File: src/rtl/rv32_instr_encoder.sv
// rv32_instr_encoder: packs RV32I R/I-type ALU fields into words,
// drops illegal sets, and streams words with an auto-incrementing address.
module rv32_instr_encoder #(
  parameter int unsigned DEPTH     = 4,
  parameter logic [31:0] BASE_ADDR = 32'h0000_0000
) (
  input  logic                         clk,
  input  logic                         rst_n,
  input  logic                         in_valid,
  output logic                         in_ready,
  input  logic                         in_type,
  input  logic [4:0]                   in_rs1,
  input  logic [4:0]                   in_rs2,
  input  logic [4:0]                   in_rd,
  input  logic [2:0]                   in_funct3,
  input  logic [6:0]                   in_funct7,
  input  logic [11:0]                  in_imm,
  output logic                         out_valid,
  input  logic                         out_ready,
  output logic [31:0]                  out_instr,
  output logic [31:0]                  out_addr,
  input  logic                         addr_load,
  input  logic [31:0]                  addr_load_val,
  output logic                         err_pulse,
  output logic [7:0]                   err_count,
  output logic [$clog2(DEPTH+1)-1:0]   level
);

  localparam int unsigned PW = $clog2(DEPTH);
  localparam int unsigned LW = $clog2(DEPTH + 1);

  localparam logic [6:0] OP_R = 7'b0110011;
  localparam logic [6:0] OP_I = 7'b0010011;

  logic [31:0]   mem_q [DEPTH];
  logic [PW-1:0] wr_ptr_q, wr_ptr_d;
  logic [PW-1:0] rd_ptr_q, rd_ptr_d;
  logic [LW-1:0] level_q, level_d;
  logic [31:0]   addr_q, addr_d;
  logic          err_q, err_d;
  logic [7:0]    errcnt_q, errcnt_d;

  logic          legal;
  logic [31:0]   word;
  logic          accept;
  logic          push;
  logic          pop;
  logic [6:0]    imm_hi;
  logic          unused_lsb;

  assign imm_hi     = in_imm[11:5];
  assign unused_lsb = ^addr_load_val[1:0];

  always_comb begin
    legal = 1'b1;
    if (!in_type) begin
      unique case (1'b1)
        (in_funct7 == 7'h00): legal = 1'b1;
        (in_funct7 == 7'h20): legal = (in_funct3 == 3'b000) ||
                                      (in_funct3 == 3'b101);
        default:              legal = 1'b0;
      endcase
    end else begin
      unique case (1'b1)
        (in_funct3 == 3'b001): legal = (imm_hi == 7'h00);
        (in_funct3 == 3'b101): legal = (imm_hi == 7'h00) ||
                                       (imm_hi == 7'h20);
        default:               legal = 1'b1;
      endcase
    end
  end

  always_comb begin
    word = '0;
    if (in_type) begin
      word = {in_imm, in_rs1, in_funct3, in_rd, OP_I};
    end else begin
      word = {in_funct7, in_rs2, in_rs1, in_funct3, in_rd, OP_R};
    end
  end

  // in_ready looks only at registered occupancy, never at out_ready
  assign in_ready  = (level_q != LW'(DEPTH));
  assign out_valid = (level_q != '0);
  assign accept    = in_valid && in_ready;
  assign push      = accept && legal;
  assign pop       = out_valid && out_ready;

  assign out_instr = out_valid ? mem_q[rd_ptr_q] : 32'h0;
  assign out_addr  = addr_q;
  assign err_pulse = err_q;
  assign err_count = errcnt_q;
  assign level     = level_q;

  always_comb begin
    wr_ptr_d = wr_ptr_q;
    rd_ptr_d = rd_ptr_q;
    level_d  = level_q;
    if (push) wr_ptr_d = wr_ptr_q + 1'b1;
    if (pop)  rd_ptr_d = rd_ptr_q + 1'b1;
    unique case ({push, pop})
      2'b10:   level_d = level_q + 1'b1;
      2'b01:   level_d = level_q - 1'b1;
      default: level_d = level_q;
    endcase
  end

  always_comb begin
    addr_d = addr_q;
    if (addr_load) begin
      addr_d = {addr_load_val[31:2], 2'b00};
    end else if (pop) begin
      addr_d = addr_q + 32'd4;
    end
  end

  always_comb begin
    err_d    = accept && !legal;
    errcnt_d = errcnt_q;
    if (err_d && (errcnt_q != 8'hFF)) begin
      errcnt_d = errcnt_q + 8'd1;
    end
  end

  always_ff @(posedge clk or negedge rst_n) begin
    if (!rst_n) begin
      wr_ptr_q <= '0;
      rd_ptr_q <= '0;
      level_q  <= '0;
      addr_q   <= BASE_ADDR;
      err_q    <= 1'b0;
      errcnt_q <= 8'h00;
    end else begin
      wr_ptr_q <= wr_ptr_d;
      rd_ptr_q <= rd_ptr_d;
      level_q  <= level_d;
      addr_q   <= addr_d;
      err_q    <= err_d;
      errcnt_q <= errcnt_d;
    end
  end

  always_ff @(posedge clk or negedge rst_n) begin
    if (!rst_n) begin
      for (int i = 0; i < int'(DEPTH); i++) begin
        mem_q[i] <= 32'h0;
      end
    end else if (push) begin
      mem_q[wr_ptr_q] <= word;
    end
  end

endmodule

File: config.mk
export PLATFORM = ihp-sg13g2
export DESIGN_NAME = rv32_instr_encoder
export DESIGN_NICKNAME = d
export VERILOG_FILES = /design/src/rtl/rv32_instr_encoder.sv
export SDC_FILE = /design/constraint.sdc
export NUM_CORES = 1
export LEC_CHECK = 0
export ABC_AREA = 1
export BUFFER_PORTS_ARGS = -buffer_cell sg13g2_buf_2
export CAP_MARGIN = 10
export CORE_AREA = 18 18 216 258
export DETAILED_ROUTE_END_ITERATION = 10
export DIE_AREA = 0 0 234 276
export PLACE_DENSITY = 0.58
export SYNTH_ARGS = -nofsm -noshare
export SYNTH_HDL_FRONTEND = slang
export SYNTH_SLANG_ARGS = --single-unit
File: constraint.sdc
create_clock -name clk -period 2.84 [get_ports clk]
set_input_delay 0.284 -clock clk [delete_from_list [all_inputs] [get_ports clk]]
set_output_delay 0.284 -clock clk [all_outputs]
set_load 0.05 [all_outputs]
==> Word level (Yosys, flattened, before mapping) <==
Index checks and enable logic that the tools add are counted.
{ "totals": {"register_bits": 176, "inputBits": 75, "output_inout_bits": 78, "word_cells": 58} }
{ "classes": {"add_sub_neg": 6, "order_cmp": 3, "n_eq_ne": 8, "muxes": 14, "bitwise": 2, "n_reduce_logical": 15} }
{ "op_table": {"columns": ["op", "count"], "rows": [
  ["32-bit two-way mux", 7],
  ["128-bit bitwise mux", 1],
  ["32-bit binary-select mux with 2-bit select", 1],
  ["32-bit demux with 2-bit select", 1],
  ["32-bit by 3-bit adder with 32-bit output (second input constant)", 1],
  ["7-bit by 6-bit == test with 1-bit output (second input constant)", 2],
  ["7-bit logical NOT", 2],
  ["8-bit by 1-bit adder with 8-bit output (second input constant)", 1],
  ["8-bit inequality test (second input constant)", 1],
  ["3-bit greater-or-equal comparator (second input constant)", 2],
  ["1-bit logical AND", 6],
  ["2-bit inverter with 3-bit output", 2],
  ["3-bit case mux with 2 select lines", 1],
  ["2-bit by 1-bit adder with 2-bit output (second input constant)", 2],
  ["1-bit case mux with 2 select lines", 2],
  ["2-bit nonzero test", 2],
  ["3-bit by 1-bit adder with 3-bit output (second input constant)", 1],
  ["3-bit by 1-bit == test with 1-bit output (second input constant)", 1],
  ["3-bit == test (second input constant)", 1],
  ["3-bit logical NOT", 1],
  ["3-bit by 1-bit < comparator with 1-bit output (second input constant)", 1],
  ["3-bit inequality test (second input constant)", 1],
  ["3-bit nonzero test", 1],
  ["3-bit by 1-bit subtractor with 3-bit output (second input constant)", 1],
  ["other kinds (5)", 6]
]} }

==> Depth between registers and ports, before layout <==
Gate-level depths: netlist of the first run.
{ "depth": {"depth_word": 7, "depth_mapped": 15, "depth_no_buf": 15} }

==> Least setup slack after synthesis of the first run <==
Ideal clock, no wire load.
{ "synth_path": {"path_type": "reg-to-reg", "startpoint": "register addr_q[3] (netlist: out_addr[3])", "endpoint": "register addr_q[31] (netlist: out_addr[31])", "setup_time_ns": 0.119, "arrival_time_ns": 2.194, "t_required_ns": 2.721, "slack_ns": 0.528, "path_stages_with_launch": 16, "path_buffers": 0, "path_cell_list": "dfrbpq_1 > nand2_2 > nor3_2 > nand4_1 > nor3_2 > nand4_1 > nor3_2 > nand4_1 > nor3_2 > nand4_1 > nor3_2 > nand3_1 > nand2_1 > nand3_1 > nand2_1 > nand2_2"} }
{ "synth_via": {"elab_chain_len": 3} }
{ "synth_lines": {"columns": ["element", "line", "source"], "rows": [
  ["start, declared", "39", "logic [31:0] addr_q, addr_d;"],
  ["start signal, assigned", "137", "addr_q <= addr_d;"],
  ["32-bit by 3-bit adder with 32-bit output", "113", "addr_d = addr_q + 32'd4;"],
  ["32-bit two-way mux", "112", "end else if (pop) begin"],
  ["32-bit two-way mux", "110", "if (addr_load) begin"]
]} }
Every way passes these cells. The select of a mux whose other input is x is not followed.
A chain may end at the register's enable or synchronous reset.

==> Final worst setup path of the first run <==
{ "layout_path": {"startpoint": "register addr_q[2] (netlist: out_addr[2])", "endpoint": "register addr_q[31] (netlist: out_addr[31])"} }
The elaborated chain is that of the path after synthesis.

==> flow_summary.toml, run 1 <==
[yosys]
synth_common_cells = "154 x dfrbpq_1, 133 x nand2_1, 107 x o21ai_1, 105 x a21oi_1, 102 x inv_1"
yosysSeqAreaShare_pct = 54.2
avgSynthCellArea_um2 = 15.5
yosysMostFrequentCell = "dfrbpq_1"
yosysTopAreaCell = "dfrbpq_1"
ys_ff_latch = 154
synth_cell_types = 28
yosysTopAreaCellShare_pct = 54.2
synth_flop_cell = "dfrbpq_1"
synth_area_leaders = "dfrbpq_1 54%, o21ai_1 7.0%, nand2_1 6.9%"
syn_inst = 898
synth_warnings = 1
netlist_area_um2 = 13900

[grt]
grt_first_pass_wirelength_mm = 47.8
grt_overflow = 0
grt_start_max_net_pins = 17
gr-usage-all-layers_pct = 6.38
grt_pass1_vias = 7070
grt_antenna_before_repair = 0

[cts]
clockRootBuffer = "buf_8"
postCtsSetupBuffers = 0
cts.sinks = 154
ctsHoldBuffers = 0
clk_pin_slew_ns = 0.03
h-tree-depth = 5
clockBufferDepth = 3
clock_latency_ns = 0.38
tritoncts = "done"
cts_resized = 0
cts_inserted_buffers = 49

[finish]
ff_latch_area_um2 = 7540
area_growth_syn_to_layout_pct = 23.0
layout-drive-gt1-share_pct = 18.0
fin_util_pct = 36.4
nets = 1217
diodes = 0
multiInputGateArea_um2 = 5360
fillers = 3040

[die]
rows = 63
core_um2 = 47100
top_level_ports = 153
start_util_pct = 29.6
taps = 0
die_h_um = 276
die_width_um = 234
dieArea_um2 = 64600

[detailed_routing]
dr.pass1.iters = 6
first_iter_violations = 330
drc = 0
viasPerCell = 5.87
routed_wl_mm = 31.1
routedWlPerCell_um = 27.1
final_antenna_net_count = 0
vias = 6728

[placed_design]
globalplace.congestion = 0.560
port_buffers = 145
dp_hpwl_mm = 23.9

[pwr]
power_frac_clock_pct = 24.3
p_seq_share_pct = 44.2
leakage_nw = 1970
power_density_nw_per_um2 = 586
vdd_drop_max_mv = 3.83
power_frac_comb_pct = 31.5
switching_share_pct = 31.9
intPower_mw = 6.83
p_sw_mw = 3.20

[sta]
worst_pin_slew_ns = 0.344
finClkSkew_ns = 0.0204
rsz0062_at_grt = "no"
hold_violations = 0
slew_viol_final = 0
fmax_mhz = 435
slew_headroom_pct = 86.3
finalCritPeriodShare_pct = 81.0
min_period_ns = 2.30
finalSetupViolations = 0
drv_fanout = 1
fin_setup_tns_ns = 0

[setup_path]
start_kind = "flop"
crit_path_top_delay_cell = "nand4_1"
end_kind = "flop"
critical_path_class = "reg -> reg"
slowest_delay_ns = 0.24
path_cells = "nand2_2, nor3_2, nand4_1, nor3_2, nand4_1, nor3_2, nand4_1, nor3_2, nand4_1, nor3_2, nand3_1, nand2_1, nand3_1, nand2_1, nand2_2"
worst_ep_required_time_ns = 3.09
path_max_fanout = 6
crit_top_cell = "nor3_2"
cp_top_family = "simple AND/OR/NAND/NOR gates"
crit_buf_inv = 0
worstPathArrival_ns = 2.55

[flow_run]
cap_violations = 0

[outcome]
violations = "max-fanout violations"
status = "finished with violations"

[min_path]
min_path_type = "in -> reg"
==> power by group through the flow <==
stage	clock network, mW	logic [mW]	registers (mW)
3_3_place_gp	0	3.16	4.45
6_report	2.44	3.16	4.43
3_5_place_dp	0	3.19	4.46
4_1_cts	2.47	3.21	4.44
2_1_floorplan	0	2.01	4.62
5_1_grt	2.58	3.47	4.50
==> logic make-up after synthesis <==
family	share of synthesized area (%)
muxes	4.04
xor gates and xnor gates	1.04
other	0.0522
DFF	54.2
and+or+nand+nor	18.2
buffers and inverters	7.24
AOI/OAI and AO/OA	15.2
==> per-layer routing <==
metal	routed length (um)	vias up	GRT usage, %
Metal1	-	3562	-
Metal2	17000	3079	15.9
Metal3	13800	87	10.2
Metal4	288	0	0.00668
Metal5	0	-	0
==> path summary, 6_finish.rpt <==
kind	start	to	slack, ns	cells past startpoint
max	out_addr[2]	out_addr[31]	0.54	15
min	in_rd[0]	mem_q[39]	0.08	3
max reg2reg	out_addr[2]	out_addr[31]	0.54	15
min reg2reg	mem_q[72]	mem_q[72]	0.28	2
max in group asynchronous	rst_n	mem_q[10]	1.81	5
min in group asynchronous	rst_n	out_addr[7]	0.35	2
==> placed cells by master (no fill, tap or decap), types with 6 or more instances in the layout <==
cell	count
a21oi_1	105
nor2_1	56
xnor2_1	9
nand2_1	133
buf_8	33
nand3_1	55
nand2b_1	40
inv_1	108
buf_2	149
o21ai_1	107
buf_16	16
buf_1	101
a22oi_1	7
mux2_1	31
dfrbpq_1	154
a221oi_1	6
==> layout make-up <==
class / instances / share of cell area, %
sequential: 154 / 44.1
inverter: 103 / 3.28
tie: 5 / 0.212
clock buffer: 49 / 8.78
multi-input combinational: 579 / 31.3
clock inverter: 6 / 0.191
timing repair buffer: 250 / 12.2
==> metrics by stage <==
stage | instances | hold slack (ns) | instance area [um2] | total power, mW | setup WS (ns)
6_report | 1146 | 0.0788 | 17100 | 10.0 | 0.541
5_1_grt | 1146 | 0.0198 | 17100 | 10.6 | 0.230
4_1_cts | 1146 | 0.0418 | 17100 | 10.1 | 0.494
3_5_place_dp | 1091 | 0.277 | 15600 | 7.65 | 0.412
3_3_place_gp | 1091 | 0.276 | 15600 | 7.61 | 0.470
2_1_floorplan | 902 | 0.264 | 13900 | 6.62 | 0.528
==> state kept, by name, summed over array words and instances (netlist names) <==
name	flops
level	3
err_count	8
mem_q	108
out_addr	30
err_pulse	1
rd_ptr_q	2
wr_ptr_q	2
==> worst reg2reg max path: stages, from the launching register on <==
cell and delay (ns):
dfrbpq_1 0.21, nand2_2 0.08, nor3_2 0.11, nand4_1 0.17, nor3_2 0.17, nand4_1 0.24
nor3_2 0.14, nand4_1 0.17, nor3_2 0.14, nand4_1 0.20, nor3_2 0.21, nand3_1 0.14
nand2_1 0.06, nand3_1 0.07, nand2_1 0.05, nand2_2 0.04
Power figures use the tool's default switching activity.
==> run 2: changes to the inputs <==
==> config.mk (replaced) <==
export PLATFORM = ihp-sg13g2
export DESIGN_NAME = rv32_instr_encoder
export DESIGN_NICKNAME = d
export VERILOG_FILES = /design/src/rtl/rv32_instr_encoder.sv
export SDC_FILE = /design/constraint.sdc
export NUM_CORES = 1
export LEC_CHECK = 0
export ABC_AREA = 0
export BUFFER_PORTS_ARGS = -buffer_cell sg13g2_buf_2
export CAP_MARGIN = 10
export CORE_AREA = 18 18 219 262
export DETAILED_ROUTE_END_ITERATION = 10
export DIE_AREA = 0 0 237 280
export PLACE_DENSITY = 0.6
export SYNTH_ARGS = -nofsm -noshare
export SYNTH_HDL_FRONTEND = slang
export SYNTH_SLANG_ARGS = --single-unit
==> constraint.sdc (replaced) <==
create_clock -name clk -period 2.01 [get_ports clk]
set_input_delay 0.201 -clock clk [delete_from_list [all_inputs] [get_ports clk]]
set_output_delay 0.201 -clock clk [all_outputs]
set_load 0.05 [all_outputs]
==> run 2 against run 1 <==
Effect of this change: the flow still finishes with violations (max-fanout violations); via count down 21%; area after synthesis up 2.8%; first-iteration DRC count down 31%; synthesized cell count down 31%; clock-buffer cell count unchanged; sequential share of layout area down 0.69 points; clock skew down 0.015 ns; cell area up 1.6%; die area up 2.7%; setup slack worse by 0.28 ns; critical path type is now reg -> out; critical endpoint is now out_instr[10]; largest power group unchanged.
==> flow_summary.toml, run 2 <==
[cts]
cts_inserted_buffers = 49
tritoncts = "done"
clk_pin_slew_ns = 0.02
ctsHoldBuffers = 18
clockRootBuffer = "buf_8"
clockBufferDepth = 3
cts.sinks = 154
clock_latency_ns = 0.37
cts_resized = 0
postCtsSetupBuffers = 0
h-tree-depth = 5

[outcome]
violations = "max-fanout violations"
status = "finished with violations"

[pwr]
power_density_nw_per_um2 = 797
vdd_drop_max_mv = 10.2
leakage_nw = 2080
fin_total_pwr_mw = 13.9

[sta]
finClkSkew_ns = 0.00529
fmax_mhz = 572
fin_setup_tns_ns = 0
finalSetupViolations = 0
holdWs_ns = 0.0183
slew_headroom_pct = 84.9
hold_violations = 0
min_period_ns = 1.75
finalCritPeriodShare_pct = 87.0
worst_pin_slew_ns = 0.380
slew_viol_final = 0
rsz0062_at_grt = "no"
drv_fanout = 1

[die]
die_width_um = 237
dieArea_um2 = 66400
top_level_ports = 153
die_h_um = 280
taps = 0
rows = 64
start_util_pct = 29.5
core_um2 = 48500

[setup_path]
worstPathArrival_ns = 1.55
end_kind = "primary output"
path_max_fanout = 8
start_kind = "flop"
cp_top_family = "buffers and inverters"
crit_buf_inv = 3
worst_ep_required_time_ns = 1.81
crit_path_top_delay_cell = "nor3_2"
slowest_delay_ns = 0.34
r2r-start = "level[0]"
reg2reg_slack_ns = 0.47
critical_path_class = "reg -> out"
r2r_cells = 7
path_cells = "nor3_2, buf_1, buf_1, nor2b_1, buf_2"
r2r-end = "mem_q[54]"
crit_top_cell = "buf_1"

[finish]
diodes = 0
regMostFlops = "mem_q"
fin_util_pct = 35.8
fillers = 2960
final_cells = 877
largest_reg_flops = 108
ff_latch_area_um2 = 7540
nets = 948
final_cell_mix = "159 x buf_2, 154 x dfrbpq_1, 123 x mux2_1, 65 x buf_1, 37 x nand2_1"
layout-drive-gt1-share_pct = 26.1
final_common_cell = "buf_2"
area_growth_syn_to_layout_pct = 21.6
multiInputGateArea_um2 = 5880

[yosys]
yosysTopAreaCellShare_pct = 52.7
synth_cell_types = 37
synth_warnings = 1
synth_common_cells = "154 x dfrbpq_1, 123 x mux2_1, 37 x nand2_1, 36 x nor2b_1, 32 x buf_1"
synth_flop_cell = "dfrbpq_1"
yosys.area_share.simple_pct = 11.6
synth_compound_area_share_pct = 3.32
yosysSeqAreaShare_pct = 52.7
synth_comb_area_leader = "multiplexers"
yosysMostFrequentCell = "dfrbpq_1"
avgSynthCellArea_um2 = 23.0
ys_ff_latch = 154
yosysTopAreaCell = "dfrbpq_1"
synth.area.mux_share_pct = 22.9
netlist_area_um2 = 14300
syn_inst = 622
synth_xor_area_share_pct = 3.25
synth_area_leaders = "dfrbpq_1 53%, mux2_1 16%, mux4_1 7.2%"

[grt]
grt_pass1_vias = 5919
grt_overflow = 0
grt_antenna_before_repair = 0
grt_start_max_net_pins = 17
gr-usage-all-layers_pct = 5.82
use_metal2_pct = 13.8
top_usage_layer = "Metal2"
grtUsagemetal3_pct = 9.53
use_metal4_pct = 0.383
grt_first_pass_wirelength_mm = 43.2

[detailed_routing]
dr_wl_metal4_um = 618
final_antenna_net_count = 0
viasPerCell = 6.05
dr.pass1.iters = 4
wl_metal2_mm = 15.3
routedWlPerCell_um = 33.0
first_iter_violations = 228
routed_wl_mm = 28.9
drc = 0
vias = 5303
metal3_length_mm = 13.0

[placed_design]
port_buffers = 145
globalplace.congestion = 0.529
dp_hpwl_mm = 22.1
place_inst = 804

[flow_run]
cap_violations = 0

[min_path]
min_path_type = "in -> reg"
holdPathStages = 3
min_from = "addr_load_val[17]"
hold_path_end = "out_addr[17]"
[run 2: how the worst max path moves through the flow]
stage / startpoint / endpoint / slack (ns) / cells after the start
after CTS: level[0] / out_instr[0] / 0.15 / 4
final: level[1] / out_instr[10] / 0.26 / 5
after global placement: in_type / mem_q[56] / 0.28 / 8
after detailed placement: in_type / mem_q[59] / 0.24 / 8
after floorplan: rd_ptr_q[0] / out_instr[1] / 0.33 / 5
after global routing: level[1] / out_instr[1] / 0.07 / 4
[run 2: per-layer routing]
metal,part of all wire (%),vias up
Metal2,53,2370
Metal5,0.14,-
Metal4,2.1,10
Metal1,-,2867
Metal3,45,56
[run 2: logic make-up (layout without fill, tap and decap cells)]
group	after synthesis	in the layout
and+or+nand+nor	168	168
other	1	5
xor gates and xnor gates	32	32
DFF	154	154
buffers and inverters	69	320
muxes	151	151
AOI/OAI and AO/OA	47	47
[run 2: layout make-up]
class / count / area share (%)
clock inverters: 6 / 0.188
repair buffers: 247 / 13.2
inverters: 18 / 0.563
flip-flops and latches: 154 / 43.4
clock buffers: 49 / 8.65
multi-input cells: 398 / 33.8
tie cells: 5 / 0.209
[run 2: per-stage QoR]
step	worst slack, ns	area (um2)
floorplan	0.326	14300
global placement	0.276	15600
detailed placement	0.241	15600
CTS	0.145	17400
global route	0.0694	17400
finish	0.262	17400
[run 2: report_power, final]
part,switching [mW],total [mW],internal [mW]
logic,2.10,4.11,2.01
registers,0.508,6.33,5.82
clock network,1.06,3.42,2.37
[run 2: tightest hold or removal path: stages]
cell and delay [ns]:
buf_2 0.07, nand2_1 0.04, o21ai_1 0.04
==> run 3: changes to the inputs <==
--- a/config.mk
+++ b/config.mk
@@ -11,7 +11,7 @@
 export CORE_AREA = 18 18 219 262
 export DETAILED_ROUTE_END_ITERATION = 10
 export DIE_AREA = 0 0 237 280
-export PLACE_DENSITY = 0.6
+export PLACE_DENSITY = 0.47
 export SYNTH_ARGS = -nofsm -noshare
 export SYNTH_HDL_FRONTEND = slang
 export SYNTH_SLANG_ARGS = --single-unit
==> run 3 against run 2 <==
Effect of this change: via count is 1.4% higher; routed wire length is 3.5% higher; clock-buffer cell count stayed put; maximum frequency is 1.8% higher; the flow still finishes with violations (max-fanout violations); highest routed layer is now Metal4; critical endpoint is now out_instr[1]; register-to-register slack worse by 0.08 ns; flip-flop and latch count stayed put; critical path depth is 1 higher; cell count is 0.80% higher.
==> flow_summary.toml, run 3 (synthesis results as in run 2) <==
[detailed_routing]
drc = 0
dr.pass1.iters = 4
viasPerCell = 6.08
first_iter_violations = 204
vias = 5379
final_antenna_net_count = 0
routed_wl_mm = 29.9
routedWlPerCell_um = 33.9

[min_path]
min_from = "addr_load_val[4]"
min_path_type = "in -> reg"

[pwr]
power_density_nw_per_um2 = 792
vdd_drop_max_mv = 13.0
leakage_nw = 2070

[setup_path]
path_cells = "nor3_2, buf_1, buf_1, buf_1, nor2b_1, buf_2"
end_kind = "primary output"
worst_ep_required_time_ns = 1.81
critical_path_class = "reg -> out"
startpoint = "level[1]"
crit_path_top_delay_cell = "dfrbpq_1"
r2r-start = "level[0]"
worstPathArrival_ns = 1.52
slowest_delay_ns = 0.23
start_kind = "flop"
path_max_fanout = 8
crit_top_cell = "buf_1"

[sta]
drv_fanout = 1
slew_headroom_pct = 84.6
hold_violations = 0
finClkSkew_ns = 0.0112
worst_pin_slew_ns = 0.386
finalCritPeriodShare_pct = 85.4
slew_viol_final = 0
finalSetupViolations = 0
fmax_mhz = 583
fin_setup_tns_ns = 0
min_period_ns = 1.72
holdWs_ns = 0.0187
rsz0062_at_grt = "no"

[grt]
grt_antenna_before_repair = 0
grt_overflow = 0
grt_pass1_vias = 6094
grt_start_max_net_pins = 17
gr-usage-all-layers_pct = 5.95
grt_first_pass_wirelength_mm = 44.2

[cts]
cts.sinks = 154
clockBufferDepth = 3
cts_inserted_buffers = 49
clockRootBuffer = "buf_8"
clk_pin_slew_ns = 0.03
h-tree-depth = 5
tritoncts = "done"
clock_latency_ns = 0.37

[finish]
area_growth_syn_to_layout_pct = 22.5
largest_reg_flops = 108
layout-drive-gt1-share_pct = 26.1
final_cell_mix = "161 x buf_2, 154 x dfrbpq_1, 123 x mux2_1, 61 x buf_1, 37 x nand2_1"
final_common_cell = "buf_2"
final_cells = 884
nets = 955
regMostFlops = "mem_q"
diodes = 0

[die]
die_h_um = 280
start_util_pct = 29.5
taps = 0
rows = 64
die_width_um = 237
top_level_ports = 153
dieArea_um2 = 66400
core_um2 = 48500

[placed_design]
globalplace.congestion = 0.551
dp_hpwl_mm = 22.7
port_buffers = 145
place_inst = 801

[flow_run]
cap_violations = 0

[outcome]
violations = "max-fanout violations"
status = "finished with violations"
-- run 3: area by class of cell --
cell class	instances	area [um2]
clock inverters	6	32.7
repair buffers	254	2430
inverters	18	98.0
tie cells	5	36.3
clock buffers	49	1500
flip-flops and latches	154	7540
fillers	3002	31000
multi-input cells	398	5880
-- run 3: stage by stage --
step                      setup WS (ns)  cell area, um2  utilization (%)  power, mW
after detailed placement          0.158           15500             32.0       10.5
after global routing              0.107           17500             36.1       14.5
after global placement            0.187           15500             32.0       10.5
after floorplan                   0.326           14300                -       9.42
after CTS                         0.214           17400             35.8       14.0
final                             0.294           17500             36.1       13.9
-- run 3: power breakdown --
part           internal, mW  switching (mW)
clock                  2.37            1.07
combinational          2.01            2.12
sequential             5.82           0.482
-- run 3: worst paths after layout --
| kind | endpoint | slack (ns) | cells after the start |
|---|---|---|---|
| hold / removal | out_addr[4] | 0.02 | 3 |
| hold reg to reg | err_count[5] | 0.29 | 1 |
| min in group asynchronous | out_addr[25] | 0.09 | 1 |
| max in group asynchronous | mem_q[53] | 1.29 | 4 |
| setup reg to reg | mem_q[80] | 0.39 | 6 |
| setup / recovery | out_instr[1] | 0.29 | 6 |
-- run 3: timing repair --
item	4_1_cts	5_1_grt
hold buffers	17	10
hold endpoints to repair	17	12
setup buffers	1	0
gates resized for setup	0	0
endpoints found under the setup margin	3	0
-- run 3: critical path: cells and delay by family, from the launching register on --
kind | cells | cell delay (ns)
buffers and inverters | 4 | 0.68
flip-flops | 1 | 0.23
AND/OR/NAND/NOR | 2 | 0.23
-- run 3: routing by layer --
| layer | global-route usage, % | vias up | routed length (um) |
|---|---|---|---|
| Metal5 | 0 | - | 0 |
| Metal4 | 0 | 0 | 441 |
| Metal3 | 9.99 | 44 | 14000 |
| Metal2 | 14.2 | 2447 | 15500 |
| Metal1 | - | 2888 | - |
